### src/rtl/alu_issue_ctrl_if.sv
// Instruction handshake, alu operand/result bus and debug read port for alu_issue_ctrl.
// The slave modport is the controller; the master modport is the issuing agent/alu side.
interface alu_issue_ctrl_if #(
  parameter int WORD_WIDTH     = 8,
  parameter int OPCODE_WIDTH   = 4,
  parameter int REG_ADDR_WIDTH = 2
);
  logic                      instr_valid;
  logic                      instr_ready;
  logic                      instr_load;
  logic                      instr_imm_en;
  logic [OPCODE_WIDTH-1:0]   instr_op;
  logic [REG_ADDR_WIDTH-1:0] instr_rd;
  logic [REG_ADDR_WIDTH-1:0] instr_rs1;
  logic [REG_ADDR_WIDTH-1:0] instr_rs2;
  logic [WORD_WIDTH-1:0]     instr_imm;
  logic [WORD_WIDTH-1:0]     operand1;
  logic [WORD_WIDTH-1:0]     operand2;
  logic [OPCODE_WIDTH-1:0]   opCode;
  logic [WORD_WIDTH-1:0]     alu_result;
  logic                      alu_zero;
  logic                      done;
  logic                      zero_flag;
  logic [REG_ADDR_WIDTH-1:0] dbg_addr;
  logic [WORD_WIDTH-1:0]     dbg_data;

  modport master (
    output instr_valid, instr_load, instr_imm_en, instr_op, instr_rd, instr_rs1,
           instr_rs2, instr_imm, alu_result, alu_zero, dbg_addr,
    input  instr_ready, operand1, operand2, opCode, done, zero_flag, dbg_data
  );

  modport slave (
    input  instr_valid, instr_load, instr_imm_en, instr_op, instr_rd, instr_rs1,
           instr_rs2, instr_imm, alu_result, alu_zero, dbg_addr,
    output instr_ready, operand1, operand2, opCode, done, zero_flag, dbg_data
  );
endinterface

### src/rtl/alu_issue_ctrl.sv
// Issue/writeback controller around a combinational alu: reads a small register file,
// presents registered operands for one settle cycle, writes the result back, pulses done.
module alu_issue_ctrl #(
  parameter int WORD_WIDTH     = 8,
  parameter int OPCODE_WIDTH   = 4,
  parameter int NUM_REGS       = 4,
  parameter int REG_ADDR_WIDTH = 2
) (
  input logic            clk,
  input logic            rst_n,
  alu_issue_ctrl_if.slave bus
);

  localparam logic [1:0] S_IDLE = 2'd0;
  localparam logic [1:0] S_EXEC = 2'd1;
  localparam logic [1:0] S_WB   = 2'd2;

  logic [1:0]                r_state;
  logic [1:0]                w_next_state;
  logic [WORD_WIDTH-1:0]     r_regs [NUM_REGS];
  logic [REG_ADDR_WIDTH-1:0] r_rd;
  logic [WORD_WIDTH-1:0]     r_operand1;
  logic [WORD_WIDTH-1:0]     r_operand2;
  logic [OPCODE_WIDTH-1:0]   r_opcode;
  logic                      r_done;
  logic                      r_zero_flag;
  logic                      w_instr_ready;
  logic                      w_accept;
  logic                      w_wr_en;
  logic [REG_ADDR_WIDTH-1:0] w_wr_addr;
  logic [WORD_WIDTH-1:0]     w_wr_data;

  assign w_instr_ready   = rst_n && (r_state == S_IDLE);
  assign w_accept        = bus.instr_valid && w_instr_ready;
  assign bus.instr_ready = w_instr_ready;
  assign bus.operand1    = r_operand1;
  assign bus.operand2    = r_operand2;
  assign bus.opCode      = r_opcode;
  assign bus.done        = r_done;
  assign bus.zero_flag   = r_zero_flag;
  assign bus.dbg_data    = r_regs[bus.dbg_addr];

  // Next-state decode: loads skip EXEC since they never touch the alu.
  always_comb begin
    w_next_state = r_state;
    case (r_state)
      S_IDLE: begin
        if (w_accept) begin
          w_next_state = bus.instr_load ? S_WB : S_EXEC;
        end else begin
          w_next_state = S_IDLE;
        end
      end
      S_EXEC:  w_next_state = S_WB;
      S_WB:    w_next_state = S_IDLE;
      default: w_next_state = S_IDLE;
    endcase
  end

  // Register-file write port select: immediate load at accept, alu result at EXEC exit.
  always_comb begin
    w_wr_en   = 1'b0;
    w_wr_addr = r_rd;
    w_wr_data = bus.alu_result;
    case (r_state)
      S_IDLE: begin
        if (w_accept && bus.instr_load) begin
          w_wr_en   = 1'b1;
          w_wr_addr = bus.instr_rd;
          w_wr_data = bus.instr_imm;
        end else begin
          w_wr_en   = 1'b0;
        end
      end
      S_EXEC:  w_wr_en = 1'b1;
      default: w_wr_en = 1'b0;
    endcase
  end

  // State register and done pulse, asserted for the single cycle spent in WB.
  always_ff @(posedge clk or negedge rst_n) begin
    if (!rst_n) begin
      r_state <= S_IDLE;
      r_done  <= 1'b0;
    end else begin
      r_state <= w_next_state;
      r_done  <= (w_next_state == S_WB);
    end
  end

  // Register file storage.
  always_ff @(posedge clk or negedge rst_n) begin
    if (!rst_n) begin
      for (int i = 0; i < NUM_REGS; i++) begin
        r_regs[i] <= {WORD_WIDTH{1'b0}};
      end
    end else if (w_wr_en) begin
      r_regs[w_wr_addr] <= w_wr_data;
    end
  end

  // Operand capture for alu ops; outputs hold their values across loads and idle cycles.
  always_ff @(posedge clk or negedge rst_n) begin
    if (!rst_n) begin
      r_operand1 <= {WORD_WIDTH{1'b0}};
      r_operand2 <= {WORD_WIDTH{1'b0}};
      r_opcode   <= {OPCODE_WIDTH{1'b0}};
      r_rd       <= {REG_ADDR_WIDTH{1'b0}};
    end else if (w_accept && !bus.instr_load) begin
      r_operand1 <= r_regs[bus.instr_rs1];
      r_operand2 <= bus.instr_imm_en ? bus.instr_imm : r_regs[bus.instr_rs2];
      r_opcode   <= bus.instr_op;
      r_rd       <= bus.instr_rd;
    end
  end

  // Zero flag is sticky across loads; only an alu writeback updates it.
  always_ff @(posedge clk or negedge rst_n) begin
    if (!rst_n) begin
      r_zero_flag <= 1'b0;
    end else if (r_state == S_EXEC) begin
      r_zero_flag <= bus.alu_zero;
    end
  end

endmodule
### src/flat_wrapper.sv
// flat-port wrapper written by rule: the top's interface ports become plain ports
module alu_issue_ctrl_flat 
#(
  parameter int WORD_WIDTH     = 8,
  parameter int OPCODE_WIDTH   = 4,
  parameter int NUM_REGS       = 4,
  parameter int REG_ADDR_WIDTH = 2
)
  (clk, rst_n, bus_instr_valid, bus_instr_load, bus_instr_imm_en, bus_instr_op, bus_instr_rd, bus_instr_rs1, bus_instr_rs2, bus_instr_imm, bus_alu_result, bus_alu_zero, bus_dbg_addr, bus_instr_ready, bus_operand1, bus_operand2, bus_opCode, bus_done, bus_zero_flag, bus_dbg_data);
  alu_issue_ctrl_if #(.WORD_WIDTH(WORD_WIDTH), .OPCODE_WIDTH(OPCODE_WIDTH), .REG_ADDR_WIDTH(REG_ADDR_WIDTH)) bus_i ();
  input logic clk;
  input logic rst_n;
  input wire logic [$bits(bus_i.instr_valid)-1:0] bus_instr_valid;
  input wire logic [$bits(bus_i.instr_load)-1:0] bus_instr_load;
  input wire logic [$bits(bus_i.instr_imm_en)-1:0] bus_instr_imm_en;
  input wire logic [$bits(bus_i.instr_op)-1:0] bus_instr_op;
  input wire logic [$bits(bus_i.instr_rd)-1:0] bus_instr_rd;
  input wire logic [$bits(bus_i.instr_rs1)-1:0] bus_instr_rs1;
  input wire logic [$bits(bus_i.instr_rs2)-1:0] bus_instr_rs2;
  input wire logic [$bits(bus_i.instr_imm)-1:0] bus_instr_imm;
  input wire logic [$bits(bus_i.alu_result)-1:0] bus_alu_result;
  input wire logic [$bits(bus_i.alu_zero)-1:0] bus_alu_zero;
  input wire logic [$bits(bus_i.dbg_addr)-1:0] bus_dbg_addr;
  output wire logic [$bits(bus_i.instr_ready)-1:0] bus_instr_ready;
  output wire logic [$bits(bus_i.operand1)-1:0] bus_operand1;
  output wire logic [$bits(bus_i.operand2)-1:0] bus_operand2;
  output wire logic [$bits(bus_i.opCode)-1:0] bus_opCode;
  output wire logic [$bits(bus_i.done)-1:0] bus_done;
  output wire logic [$bits(bus_i.zero_flag)-1:0] bus_zero_flag;
  output wire logic [$bits(bus_i.dbg_data)-1:0] bus_dbg_data;
  assign bus_i.instr_valid = bus_instr_valid;
  assign bus_i.instr_load = bus_instr_load;
  assign bus_i.instr_imm_en = bus_instr_imm_en;
  assign bus_i.instr_op = bus_instr_op;
  assign bus_i.instr_rd = bus_instr_rd;
  assign bus_i.instr_rs1 = bus_instr_rs1;
  assign bus_i.instr_rs2 = bus_instr_rs2;
  assign bus_i.instr_imm = bus_instr_imm;
  assign bus_i.alu_result = bus_alu_result;
  assign bus_i.alu_zero = bus_alu_zero;
  assign bus_i.dbg_addr = bus_dbg_addr;
  assign bus_instr_ready = bus_i.instr_ready;
  assign bus_operand1 = bus_i.operand1;
  assign bus_operand2 = bus_i.operand2;
  assign bus_opCode = bus_i.opCode;
  assign bus_done = bus_i.done;
  assign bus_zero_flag = bus_i.zero_flag;
  assign bus_dbg_data = bus_i.dbg_data;
  alu_issue_ctrl #(.WORD_WIDTH(WORD_WIDTH), .OPCODE_WIDTH(OPCODE_WIDTH), .NUM_REGS(NUM_REGS), .REG_ADDR_WIDTH(REG_ADDR_WIDTH)) u_core (.clk(clk), .rst_n(rst_n), .bus(bus_i));
endmodule
### config.mk
export PLATFORM = asap7
export DESIGN_NAME = alu_issue_ctrl_flat
export DESIGN_NICKNAME = d
export VERILOG_FILES = /design/src/rtl/alu_issue_ctrl_if.sv /design/src/rtl/alu_issue_ctrl.sv /design/src/flat_wrapper.sv
export SDC_FILE = /design/constraint.sdc
export NUM_CORES = 1
export LEC_CHECK = 0
export BUFFER_PORTS_ARGS = -buffer_cell BUFx2_ASAP7_75t_R
export CAP_MARGIN = 20
export CELL_PAD_IN_SITES_DETAIL_PLACEMENT = 1
export CELL_PAD_IN_SITES_GLOBAL_PLACEMENT = 1
export CORE_MARGIN = 2.5
export CORE_UTILIZATION = 45
export CORNER = BC
export DETAILED_ROUTE_END_ITERATION = 8
export GPL_TIMING_DRIVEN = 0
export PLACE_DENSITY_LB_ADDON = 0.1
export SETUP_SLACK_MARGIN = 50.0
export SKIP_CTS_REPAIR_TIMING = 1
export SLEW_MARGIN = 20
export SYNTH_ARGS = -nofsm -noshare
export SYNTH_HDL_FRONTEND = slang
export SYNTH_SLANG_ARGS = --single-unit
### constraint.sdc
# times in ps, capacitances in fF
create_clock -name clk -period 460 [get_ports clk]
set_input_delay 23 -clock clk [delete_from_list [all_inputs] [get_ports clk]]
set_output_delay 23 -clock clk [all_outputs]
set_load 2 [all_outputs]
* Word-level counts from Yosys, hierarchy flattened *
Index checks and enable logic that the tools add are counted.

operators by class
  $lt $le $gt $ge = 5
  eq/ne operators = 2
  mux-type cells = 22
  bitwise gates (word level) = 4
  reductions and logical operators = 7

operators by type and width
  cell                                                       count
  two-way mux 8 bit                                          10
  binary-select mux 8 bit (select 2 bit)                     3
  bitwise mux 32 bit                                         1
  demux 8 bit (select 2 bit)                                 1
  greater-or-equal comparator 3 bit (second input constant)  4
  inverter 2 -> 3 bit                                        4
  two-way mux 2 bit                                          4
  logical AND 1 bit                                          5
  case mux 2 bit (2 select lines)                            1
  < comparator 3 x 1 -> 1 bit (second input constant)        1
  == test 2 x 1 -> 1 bit (second input constant)             1
  == test 2 bit (second input constant)                      1
  logical NOT 2 bit                                          1
  case mux 1 bit (2 select lines)                            1
  logical NOT 1 bit                                          1
  two-way mux 1 bit                                          1

word-level totals
  flip-flop bits (word level) = 58
  output and inout bits = 31

* Logic depth before layout (Yosys ltp) *
Gate-level depths: netlist of the first run.

  depth in word-level cells = 12
  depth in mapped cells = 6
  mapped depth without buffers = 4

* Worst setup path after synthesis of the first run *
No wires, ideal clock.

  path kind = register to register
  start point = register, netlist name u_core.bus.done
  end point = register u_core.r_operand2[0], in the netlist u_core.bus.operand2[0]
  setup time = 14.6 ps
  arrival = 144.8 ps
  setup slack = 300.5 ps
  stages on the path, launching flop included = 6
  buffers on the path = 2
  period minus slack after synthesis = 159.5 ps
  cell sequence = DFFASRHQNx1 -> BUFx6f -> AND4x2 -> BUFx2 -> AO21x1 -> OA21x2

RTL lines
  element                 line                   RTL
  end signal: assignment  alu_issue_ctrl.sv:106  r_operand2 <= {WORD_WIDTH{1'b0}};
  end signal: assignment  alu_issue_ctrl.sv:111  r_operand2 <= bus.instr_imm_en ? bus.instr_imm : r_regs[bus.instr_rs2];
  end: declaration        alu_issue_ctrl.sv:23   logic [WORD_WIDTH-1:0] r_operand2;

* Worst setup path after layout of the first run *
  start point = input rst_n
  end point = register u_core.r_regs[13] (netlist bit)

on the way
  cells in the longest elaborated chain, start to end = 11
  elaborated cells between the ends (all ways) = 16
  those cells by class = order compare: 2; mux: 9; bitwise: 1; reduce/logical: 4

ends and longest elaborated chain
  element                                                                                                 line                  RTL
  start: declaration                                                                                      flat_wrapper.sv:12    input logic rst_n;
  logical AND 1 bit (*)                                                                                   alu_issue_ctrl.sv:33  assign w_instr_ready = rst_n && (r_state == S_IDLE);
  logical AND 1 bit (*)                                                                                   alu_issue_ctrl.sv:34  assign w_accept = bus.instr_valid && w_instr_ready;
  logical AND 1 bit (*)                                                                                   alu_issue_ctrl.sv:67  if (w_accept && bus.instr_load) begin
  two-way mux 2 bit                                                                                       alu_issue_ctrl.sv:67
  two-way mux 2 bit                                                                                       alu_issue_ctrl.sv:65  case (r_state)
  inverter 2 -> 3 bit (not written as such)                                                               alu_issue_ctrl.sv:98  r_regs[w_wr_addr] <= w_wr_data;
  greater-or-equal comparator 3 bit (not written as such) or < comparator 3 x 1 -> 1 bit (tied branches)  alu_issue_ctrl.sv:98
  logical AND 1 bit (not written as such)                                                                 alu_issue_ctrl.sv:98
  two-way mux 8 bit (not written as such)                                                                 alu_issue_ctrl.sv:98
  demux 8 bit (select 2 bit)                                                                              alu_issue_ctrl.sv:98
  bitwise mux 32 bit                                                                                      alu_issue_ctrl.sv:98
  end signal: indexed assignment                                                                          alu_issue_ctrl.sv:95  r_regs[i] <= {WORD_WIDTH{1'b0}};
  end signal: indexed assignment                                                                          alu_issue_ctrl.sv:98
  end: declaration                                                                                        alu_issue_ctrl.sv:20  logic [WORD_WIDTH-1:0] r_regs [NUM_REGS];

Mark *: on every way between the ends. The rest lies on a longest branch, timed or not.
A chain may end at the register's enable or synchronous reset.

==> results of run 1 <==
==> kinds of logic after synthesis <==
logic type,after synthesis
AO/OA/AOI/OAI,160
buffers and inverters,81
AND/OR/NAND/NOR,82
flip-flops,57
other,1
==> worst paths after layout <==
kind	from	cells past startpoint	slack, ps	to
min in group asynchronous	rst_n	1	17	u_core.bus.zero_flag$_DFFE_PN0P_
worst min register to register	u_core.bus.opCode[0]$_DFFE_PN0P_	2	48	u_core.bus.opCode[0]$_DFFE_PN0P_
max in group asynchronous	rst_n	1	405	u_core.bus.operand1[1]$_DFFE_PN0P_
worst max-delay path	rst_n	5	262	u_core.r_regs[13]$_DFFE_PN0P_
worst min-delay path	bus_alu_result[6]	3	3	u_core.r_regs[22]$_DFFE_PN0P_
worst max register to register	u_core.r_state[0]$_DFF_PN0_	5	280	u_core.bus.operand1[1]$_DFFE_PN0P_
==> cell usage after synthesis, types with 2 or more instances <==
library cell / instances
AND2x2: 2
AND3x1: 7
AND3x4: 4
AND4x1: 4
AO21x1: 78
AO21x2: 2
AO222x2: 8
AO22x1: 32
BUFx2: 11
BUFx3: 3
BUFx6f: 3
DFFASRHQNx1: 57
INVx1: 63
NAND2x1: 24
NOR2x1: 25
NOR2x2: 4
OA211x2: 24
OA21x2: 16
OR3x1: 9
==> metal layers <==
metal  part of all wire, %  global-route usage [%]  vias to the layer above
M7                       0                       0                        -
M5                     4.1                    2.20                        2
M4                      12                    2.90                       54
M6                   0.073                       0                        0
M1                       -                       -                     1555
M2                      36                    14.1                     2288
M3                      48                    13.2                      250
==> registers in the layout (all words and copies together) (netlist names) <==
register	flops
u_core.r_regs	32
u_core.bus.opCode	4
u_core.r_state	1
u_core.bus.operand1	8
u_core.r_rd	2
u_core.bus.zero_flag	1
u_core.bus.operand2	8
u_core.bus.done	1
==> worst min-delay path: stages <==
cell and delay [ps]:
BUFx2 13, AO22x1 14, AO21x1 12
==> power by group <==
part	leakage, nW	switching, mW	total [mW]	internal [mW]
Clock	1.50	0.0693	0.166	0.0965
Sequential	6.53	0.0476	0.295	0.247
Combinational	21.8	0.139	0.284	0.145
Total	29.8	0.256	0.745	0.489
==> cell type report <==
type / instances / area, um2
flip-flops and latches: 57 / 21.6
fillers: 853 / 45.6
multi-input cells: 242 / 25.3
repair buffers: 71 / 5.18
tie cells: 57 / 2.49
plain buffers: 17 / 1.50
well taps: 76 / 2.22
inverters: 64 / 2.84
clock buffers: 15 / 1.84
==> flow_summary.ini, run 1 <==
[synthesis]
seq_area_frac_synth_pct = 42.1
syn_avg_cell_area_um2 = 0.135
synth_compound_area_share_pct = 33.3
syn_area_um2 = 51.3
synth_top_area_cell = DFFASRHQNx1
synth_comb_area_leader = compound AO/OA/AOI/OAI gates
yosys.area_share.simple_pct = 16.0
synth.top_cell.area_share_pct = 42.1
ys_top_cells_by_area = DFFASRHQNx1 (42%), AO21x1 (13%), AO22x1 (8.2%)
ys_ff_latch = 57
synthCells = 381
synthXorXnorAreaFrac_pct = 0
synth_async_sr_flop_share_pct = 100
ys_types = 24
synth_warnings = 1
yosys.area_share.adder_pct = 0
synth_ff_type = DFFASRHQNx1

[placed_design]
gp_congestion = 0.556
io_buffers = 61
placed_cells = 574
dp_hpwl_mm = 1.12
placed_area_um2 = 60.4
dp_slack_ps = 217

[sta]
skew_ps = 4.21
setup_violations = 0
rsz0062_at_grt = false
maxSlewHeadroom_pct = 38.2
finalMaxSlewViolations = 0
final_hold_viol_count = 0
period_minus_slack_ps = 198
hold_ws_ps = 2.76
fin_setup_tns_ps = 0
fmax_mhz = 5060
tightest_slew_ps = 198
layout_setup_ws_ps = 262
min_period_over_period_pct = 43.0

[power_and_ir_drop]
total_power_mw = 0.745
ir_drop_mv = 4.05
power_density_mw_per_mm2 = 11800
leakage_nw = 29.8

[route]
drc = 0
routed_via_density = 6.93
wl_m4_um = 164
wl_mm = 1.37
vias = 4149
wl_m3_um = 655
drtAntennaViolNets = 0
wl_m2_um = 491
wl_per_cell_um = 2.29
drt-initial-drc-count = 94
dr.pass1.iters = 4

[layout]
final_area_um2 = 63.0
syn_to_final_growth_pct = 22.8
layout_common_cells = BUFx2 (92), AO21x1 (78), INVx1 (63)
drive_above_1_share_pct = 31.9
final_util_pct = 58.0
diodes = 0
layout_commonest_cell = BUFx2
nets = 553
final_cells = 599

[setup_path]
cp_num_buf_inv = 1
startpoint_type = primary input
cp.required_ps = 489
crit_type = in -> reg
cp_data_arrival_time_ps = 227
max_stage_delay_ps = 69
worstSetupEndpointType = flop
path_delay_family = simple AND/OR/NAND/NOR gates
critPathSlowestCell = BUFx2
cp_cell_sequence = BUFx2 -> AND5x2 -> AND3x4 -> NOR2x2 -> AO21x1
path_max_fanout = 60

[floorplanning]
die_x_um = 15.7
std_cell_rows = 38
die_area_um2 = 246
die_y_um = 15.7
start_util_pct = 47.2
io_pins = 65
core_um2 = 109

[global_routing]
grt_pass1_wl_mm = 2.08
grt.overflow.total = 0
grt_max_degree = 61
grtUsageTotal_pct = 6.64
first_global_vias = 3886

[clock_tree]
htree_num_levels = 3
cts_made_buffers = 9
clock-sinks = 57
cts.reportedPaths.clkPinSlew_ps = 22
cts_buffer_depth = 2
cts_tree = done
root_buffer = BUFx2
insertion_delay_ps = 46

[run_status]
status = finished clean

[min_path]
hold_class = in -> reg

[run]
maxCapViolCount = 0
Note: power is estimated with default switching activity, not from simulation.
==> run 2, diff against run 1 <==
--- a/config.mk
+++ b/config.mk
@@ -10,7 +10,7 @@
 export CELL_PAD_IN_SITES_DETAIL_PLACEMENT = 1
 export CELL_PAD_IN_SITES_GLOBAL_PLACEMENT = 1
 export CORE_MARGIN = 2.5
-export CORE_UTILIZATION = 45
+export CORE_UTILIZATION = 41
 export CORNER = BC
 export DETAILED_ROUTE_END_ITERATION = 8
 export GPL_TIMING_DRIVEN = 0
==> constraint.sdc (replaced) <==
# times in ps, capacitances in fF
create_clock -name clk -period 180 [get_ports clk]
set_input_delay 9 -clock clk [delete_from_list [all_inputs] [get_ports clk]]
set_output_delay 9 -clock clk [all_outputs]
set_load 2 [all_outputs]
==> flow_summary.ini, run 2 (synthesized netlist as in run 1, its figures left out) <==
[power_and_ir_drop]
ir_drop_mv = 10.4
total_power_mw = 2.00
leakage_nw = 35.2
power_density_mw_per_mm2 = 29500

[layout]
regMostFlops = u_core.r_regs
drive_above_1_share_pct = 39.9
nets = 601
layout_commonest_cell = BUFx2
final_area_um2 = 68.0
syn_to_final_growth_pct = 32.7
layout_common_cells = BUFx2 (92), AO21x1 (78), INVx1 (58)
diodes = 0
final_cells = 651
largest_reg_flops = 32
final_util_pct = 56.6

[setup_path]
regToRegEndpoint = u_core.r_regs[22]$_DFFE_PN0P_
cp_cell_sequence = BUFx3 -> AND5x2 -> AND3x2 -> AO22x1 -> AO21x1
rrSetupSlack_ps = 6
startpoint_type = flop
r2r_cells = 5
crit_type = reg -> reg
cp.required_ps = 213
max_stage_delay_ps = 46
critPathSlowestCell = DFFASRHQNx1
path_max_fanout = 7
worstSetupEndpointType = flop
r2r_start = u_core.r_state[0]$_DFF_PN0_
cp_data_arrival_time_ps = 207

[sta]
skew_ps = 2.99
hold_ws_ps = 1.38
fin_setup_tns_ps = 0
rsz0062_at_grt = true
min_period_over_period_pct = 96.9
period_minus_slack_ps = 174
fmax_mhz = 5730
finalMaxSlewViolations = 0
layout_setup_ws_ps = 5.53
final_hold_viol_count = 0
setup_violations = 0
maxSlewHeadroom_pct = 39.1
tightest_slew_ps = 195

[clock_tree]
cts.reportedPaths.clkPinSlew_ps = 15
cts_buffer_depth = 2
cts_tree = done
cts_made_buffers = 9
htree_num_levels = 3
root_buffer = BUFx4
insertion_delay_ps = 46
clock-sinks = 57

[run_status]
status = finished clean

[floorplanning]
core_um2 = 120
start_util_pct = 42.7
die_y_um = 16.2
die_x_um = 16.2
io_pins = 65
std_cell_rows = 40
die_area_um2 = 262

[placed_design]
dp_slack_ps = -52.1
gp_congestion = 0.528
io_buffers = 61
placed_area_um2 = 60.6
dp_hpwl_mm = 1.13
placed_cells = 578

[route]
wl_per_cell_um = 2.28
wl_m2_um = 561
wl_m3_um = 694
wl_m4_um = 172
drt-initial-drc-count = 84
drc = 0
wl_mm = 1.48
dr.pass1.iters = 2
vias = 4381
routed_via_density = 6.73
drtAntennaViolNets = 0

[run]
maxCapViolCount = 0

[min_path]
hold_path_depth = 4
hold-path-endpoint = u_core.r_regs[13]$_DFFE_PN0P_
holdCritStartpoint = bus_alu_result[5]
hold_class = in -> reg

[global_routing]
grt_pass1_wl_mm = 2.08
first_global_vias = 3857
grt.overflow.total = 0
grtUsageTotal_pct = 6.30
grt_max_degree = 61
==> run 2: cell types whose count changed in the layout (fill, tap and decap cells not counted), moves of 4 or more <==
cell	change
BUFx6f	+8
AO22x1	-4
INVx2	+4
AO22x2	+4
AND4x2	+4
BUFx3	+28
INVx1	-5
AND4x1	-4
BUFx4	+9
==> run 2: power breakdown <==
part / leakage, nW / switching (mW) / internal, mW
registers: 6.53 / 0.0991 / 0.635
logic: 27.2 / 0.406 / 0.453
clock network: 1.45 / 0.177 / 0.235
==> run 2: critical path, delay by kind of cell (launching register included) <==
family | cells | cell delay, ps
and+or+nand+nor | 2 | 63
DFF | 1 | 46
AOI/OAI and AO/OA | 2 | 31
buffers and inverters | 1 | 19
==> run 2: how the worst max path moves through the flow <==
stage / start / end / cells after the start
final: u_core.r_state[0]$_DFF_PN0_ / u_core.r_regs[22]$_DFFE_PN0P_ / 5
after global routing: u_core.r_regs[12]$_DFFE_PN0P_ / bus_dbg_data[4] / 4
after CTS: rst_n / u_core.r_regs[22]$_DFFE_PN0P_ / 5
after detailed placement: rst_n / u_core.r_regs[22]$_DFFE_PN0P_ / 5
after global placement: rst_n / u_core.r_regs[21]$_DFFE_PN0P_ / 5
after floorplan: u_core.bus.done$_DFF_PN0_ / u_core.bus.operand1[0]$_DFFE_PN0P_ / 6
==> run 2: area by class of cell <==
| type | instances | area, um2 |
|---|---|---|
| plain buffers | 17 | 1.69 |
| clock buffers | 14 | 1.71 |
| clock inverters | 1 | 0.0875 |
| fillers | 928 | 52.1 |
| inverters | 64 | 2.97 |
| multi-input cells | 244 | 25.6 |
| flip-flops and latches | 57 | 21.6 |
| well taps | 80 | 2.33 |
| tie cells | 57 | 2.49 |
| repair buffers | 116 | 9.45 |
| repair inverters | 1 | 0.0875 |
==> run 2: metal layers <==
metal | vias to the layer above | track usage [%] | share of wire [%]
M2 | 2434 | 13.7 | 38
M7 | - | 0 | 0
M6 | 0 | 0 | 0
M4 | 41 | 2.90 | 12
M5 | 0 | 2.73 | 3.7
M3 | 251 | 11.7 | 47
M1 | 1655 | - | -
==> run 3, diff against run 2 <==
--- a/config.mk
+++ b/config.mk
@@ -5,13 +5,15 @@
 export SDC_FILE = /design/constraint.sdc
 export NUM_CORES = 1
 export LEC_CHECK = 0
+export ABC_AREA = 1
 export BUFFER_PORTS_ARGS = -buffer_cell BUFx2_ASAP7_75t_R
 export CAP_MARGIN = 20
 export CELL_PAD_IN_SITES_DETAIL_PLACEMENT = 1
 export CELL_PAD_IN_SITES_GLOBAL_PLACEMENT = 1
 export CORE_MARGIN = 2.5
-export CORE_UTILIZATION = 41
+export CORE_UTILIZATION = 45
 export CORNER = BC
+export CTS_CLUSTER_SIZE = 10
 export DETAILED_ROUTE_END_ITERATION = 8
 export GPL_TIMING_DRIVEN = 0
 export PLACE_DENSITY_LB_ADDON = 0.1
==> constraint.sdc (replaced) <==
# times in ps, capacitances in fF
create_clock -name clk -period 165 [get_ports clk]
set_input_delay 8.25 -clock clk [delete_from_list [all_inputs] [get_ports clk]]
set_output_delay 8.25 -clock clk [all_outputs]
set_load 2 [all_outputs]
==> flow_summary.ini, run 3 <==
[floorplanning]
die_x_um = 16.7
std_cell_rows = 42
core_um2 = 132
io_pins = 65
die_area_um2 = 279
die_y_um = 16.7
start_util_pct = 46.7

[synthesis]
ys_ff_latch = 57
synth_warnings = 1
syn_area_um2 = 61.8
seq_area_frac_synth_pct = 35.0
synth_most_common_cell = NAND2x1
ys_top_cells_by_area = DFFASRHQNx1 (35%), NAND2x1 (13%), NAND3x1 (11%)
synthCells = 470
synth_async_sr_flop_share_pct = 100
synth_ff_type = DFFASRHQNx1
ys_types = 24
syn_avg_cell_area_um2 = 0.131
synth_commonest_cells = NAND2x1 (94), INVx1 (66), DFFASRHQNx1 (57), AO21x1 (47), NAND3x1 (44)
synth_top_area_cell = DFFASRHQNx1
synth.top_cell.area_share_pct = 35.0

[power_and_ir_drop]
ir_drop_mv = 9.23
power_density_mw_per_mm2 = 33600
leakage_nw = 46.4

[clock_tree]
cts_buffer_depth = 2
root_buffer = BUFx4
clock-sinks = 57
cts_tree = done
insertion_delay_ps = 47
htree_num_levels = 3
cts.reportedPaths.clkPinSlew_ps = 16
cts_made_buffers = 9

[route]
wl_m4_um = 141
drtAntennaViolNets = 0
dr.pass1.iters = 4
wl_per_cell_um = 2.43
vias = 5174
routed_via_density = 6.67
drt-initial-drc-count = 100
wl_m3_um = 978
wl_mm = 1.88
wl_m2_um = 673
drc = 0

[setup_path]
r2r_cells = 9
cp_data_arrival_time_ps = 247
rrSetupSlack_ps = -50
regToRegEndpoint = u_core.r_regs[9]$_DFFE_PN0P_
path_max_fanout = 7
crit_type = reg -> reg
r2r_start = u_core.bus.done$_DFF_PN0_
startpoint_type = flop
worstSetupEndpointType = flop
cp.required_ps = 197

[layout]
nets = 721
layout_commonest_cell = NAND2x1
multi_input_area_um2 = 34.7
diodes = 0
largest_reg_flops = 32
layout.area.seq_um2 = 21.6
final_cells = 776
drive_above_1_share_pct = 35.5
fillCellCount = 1035
syn_to_final_growth_pct = 35.0
layout_common_cells = NAND2x1 (85), BUFx3 (77), BUFx2 (74)
regMostFlops = u_core.r_regs

[placed_design]
gp_congestion = 0.551
placed_cells = 668
io_buffers = 58
dp_slack_ps = -137
dp_hpwl_mm = 1.30

[global_routing]
grt_max_degree = 59
grt_pass1_wl_mm = 2.46
grtUsageTotal_pct = 7.03
grt.overflow.total = 0
first_global_vias = 4321

[run_status]
status = finished with violations
failed_checks = negative setup slack

[min_path]
hold_path_depth = 5
hold-path-endpoint = u_core.r_regs[22]$_DFFE_PN0P_
hold_class = in -> reg
holdCritStartpoint = bus_alu_result[6]

[sta]
setup_violations = 64
final_hold_viol_count = 0
finalMaxSlewViolations = 0
skew_ps = 2.93
period_minus_slack_ps = 215
min_period_over_period_pct = 130
rsz0062_at_grt = true
layout_setup_ws_ps = -50.0
fmax_mhz = 4650
maxSlewHeadroom_pct = 24.7
tightest_slew_ps = 241

[run]
maxCapViolCount = 0
==> run 3: cell count changes after synthesis, moves of 24 or more <==
| cell | before | now |
|---|---|---|
| AO22x1 | 32 | 0 |
| AO21x1 | 78 | 47 |
| NAND3x1 | 0 | 44 |
| OA211x2 | 24 | 0 |
| NAND2x1 | 24 | 94 |
| OAI21x1 | 0 | 38 |
==> run 3: per-layer routing <==
| layer | up-vias | global-route usage [%] | share of wire (%) |
|---|---|---|---|
| M3 | 294 | 13.7 | 52 |
| M1 | 1923 | - | - |
| M7 | - | 0 | 0 |
| M2 | 2878 | 15.3 | 36 |
| M6 | 0 | 0 | 0 |
| M5 | 0 | 3.08 | 4.8 |
| M4 | 79 | 2.17 | 7.5 |
==> run 3: worst max path at each step <==
stage / startpoint / endpoint / slack, ps / cells past startpoint
4_1_cts: rst_n / u_core.r_regs[6]$_DFFE_PN0P_ / -90 / 10
5_1_grt: u_core.bus.done$_DFF_PN0_ / u_core.r_regs[27]$_DFFE_PN0P_ / -57 / 9
3_3_place_gp: rst_n / u_core.r_regs[6]$_DFFE_PN0P_ / -130 / 10
3_5_place_dp: rst_n / u_core.r_regs[6]$_DFFE_PN0P_ / -137 / 10
2_1_floorplan: u_core.bus.done$_DFF_PN0_ / u_core.r_regs[5]$_DFFE_PN0P_ / -40 / 9
6_report: u_core.bus.done$_DFF_PN0_ / u_core.r_regs[9]$_DFFE_PN0P_ / -50 / 9
==> run 3: kinds of logic after synthesis <==
family,share of synthesized area [%]
other cells,0.0708
simple gates,29.4
flops,35.0
compound gates,25.5
buf+inv,10.0
==> run 3: layout make-up <==
cell class | count | share of cell area [%]
sequential | 57 | 25.9
tie | 57 | 2.99
tap | 84 | 2.94
multi-input combinational | 310 | 41.6
clock buffer | 16 | 2.59
buffer | 33 | 4.74
inverter | 69 | 3.70
timing repair buffer | 150 | 15.5
==> run 3: worst max-delay path, stage by stage, from the launching register on <==
cell and delay, ps:
DFFASRHQNx1 51, NAND2x2 18, NOR2x2 17, NAND3x2 18, BUFx6f 17, NOR2x2 7, OAI21x1 27, BUFx6f 22
OAI21x1 8, NAND2x1 10
==> run 3: per-stage QoR <==
stage	hold WS (ps)	instance area [um2]	total power [mW]	setup TNS [ps]	util, %
4_1_cts	-28.2	73.4	2.56	-4330	55.5
3_5_place_dp	23.9	71.2	2.04	-6853	53.8
5_1_grt	-1.13	83.4	2.90	-2315	63.1
2_1_floorplan	-8.65	64.5	1.78	-1472	-
3_3_place_gp	23.6	71.2	2.02	-6487	53.8
6_report	2.45	83.4	2.80	-1925	63.1
==> run 3: power by group <==
| group | internal, mW | switching, mW |
|---|---|---|
| registers | 0.739 | 0.207 |
| clock network | 0.326 | 0.205 |
| logic | 0.617 | 0.711 |
| total | 1.68 | 1.12 |
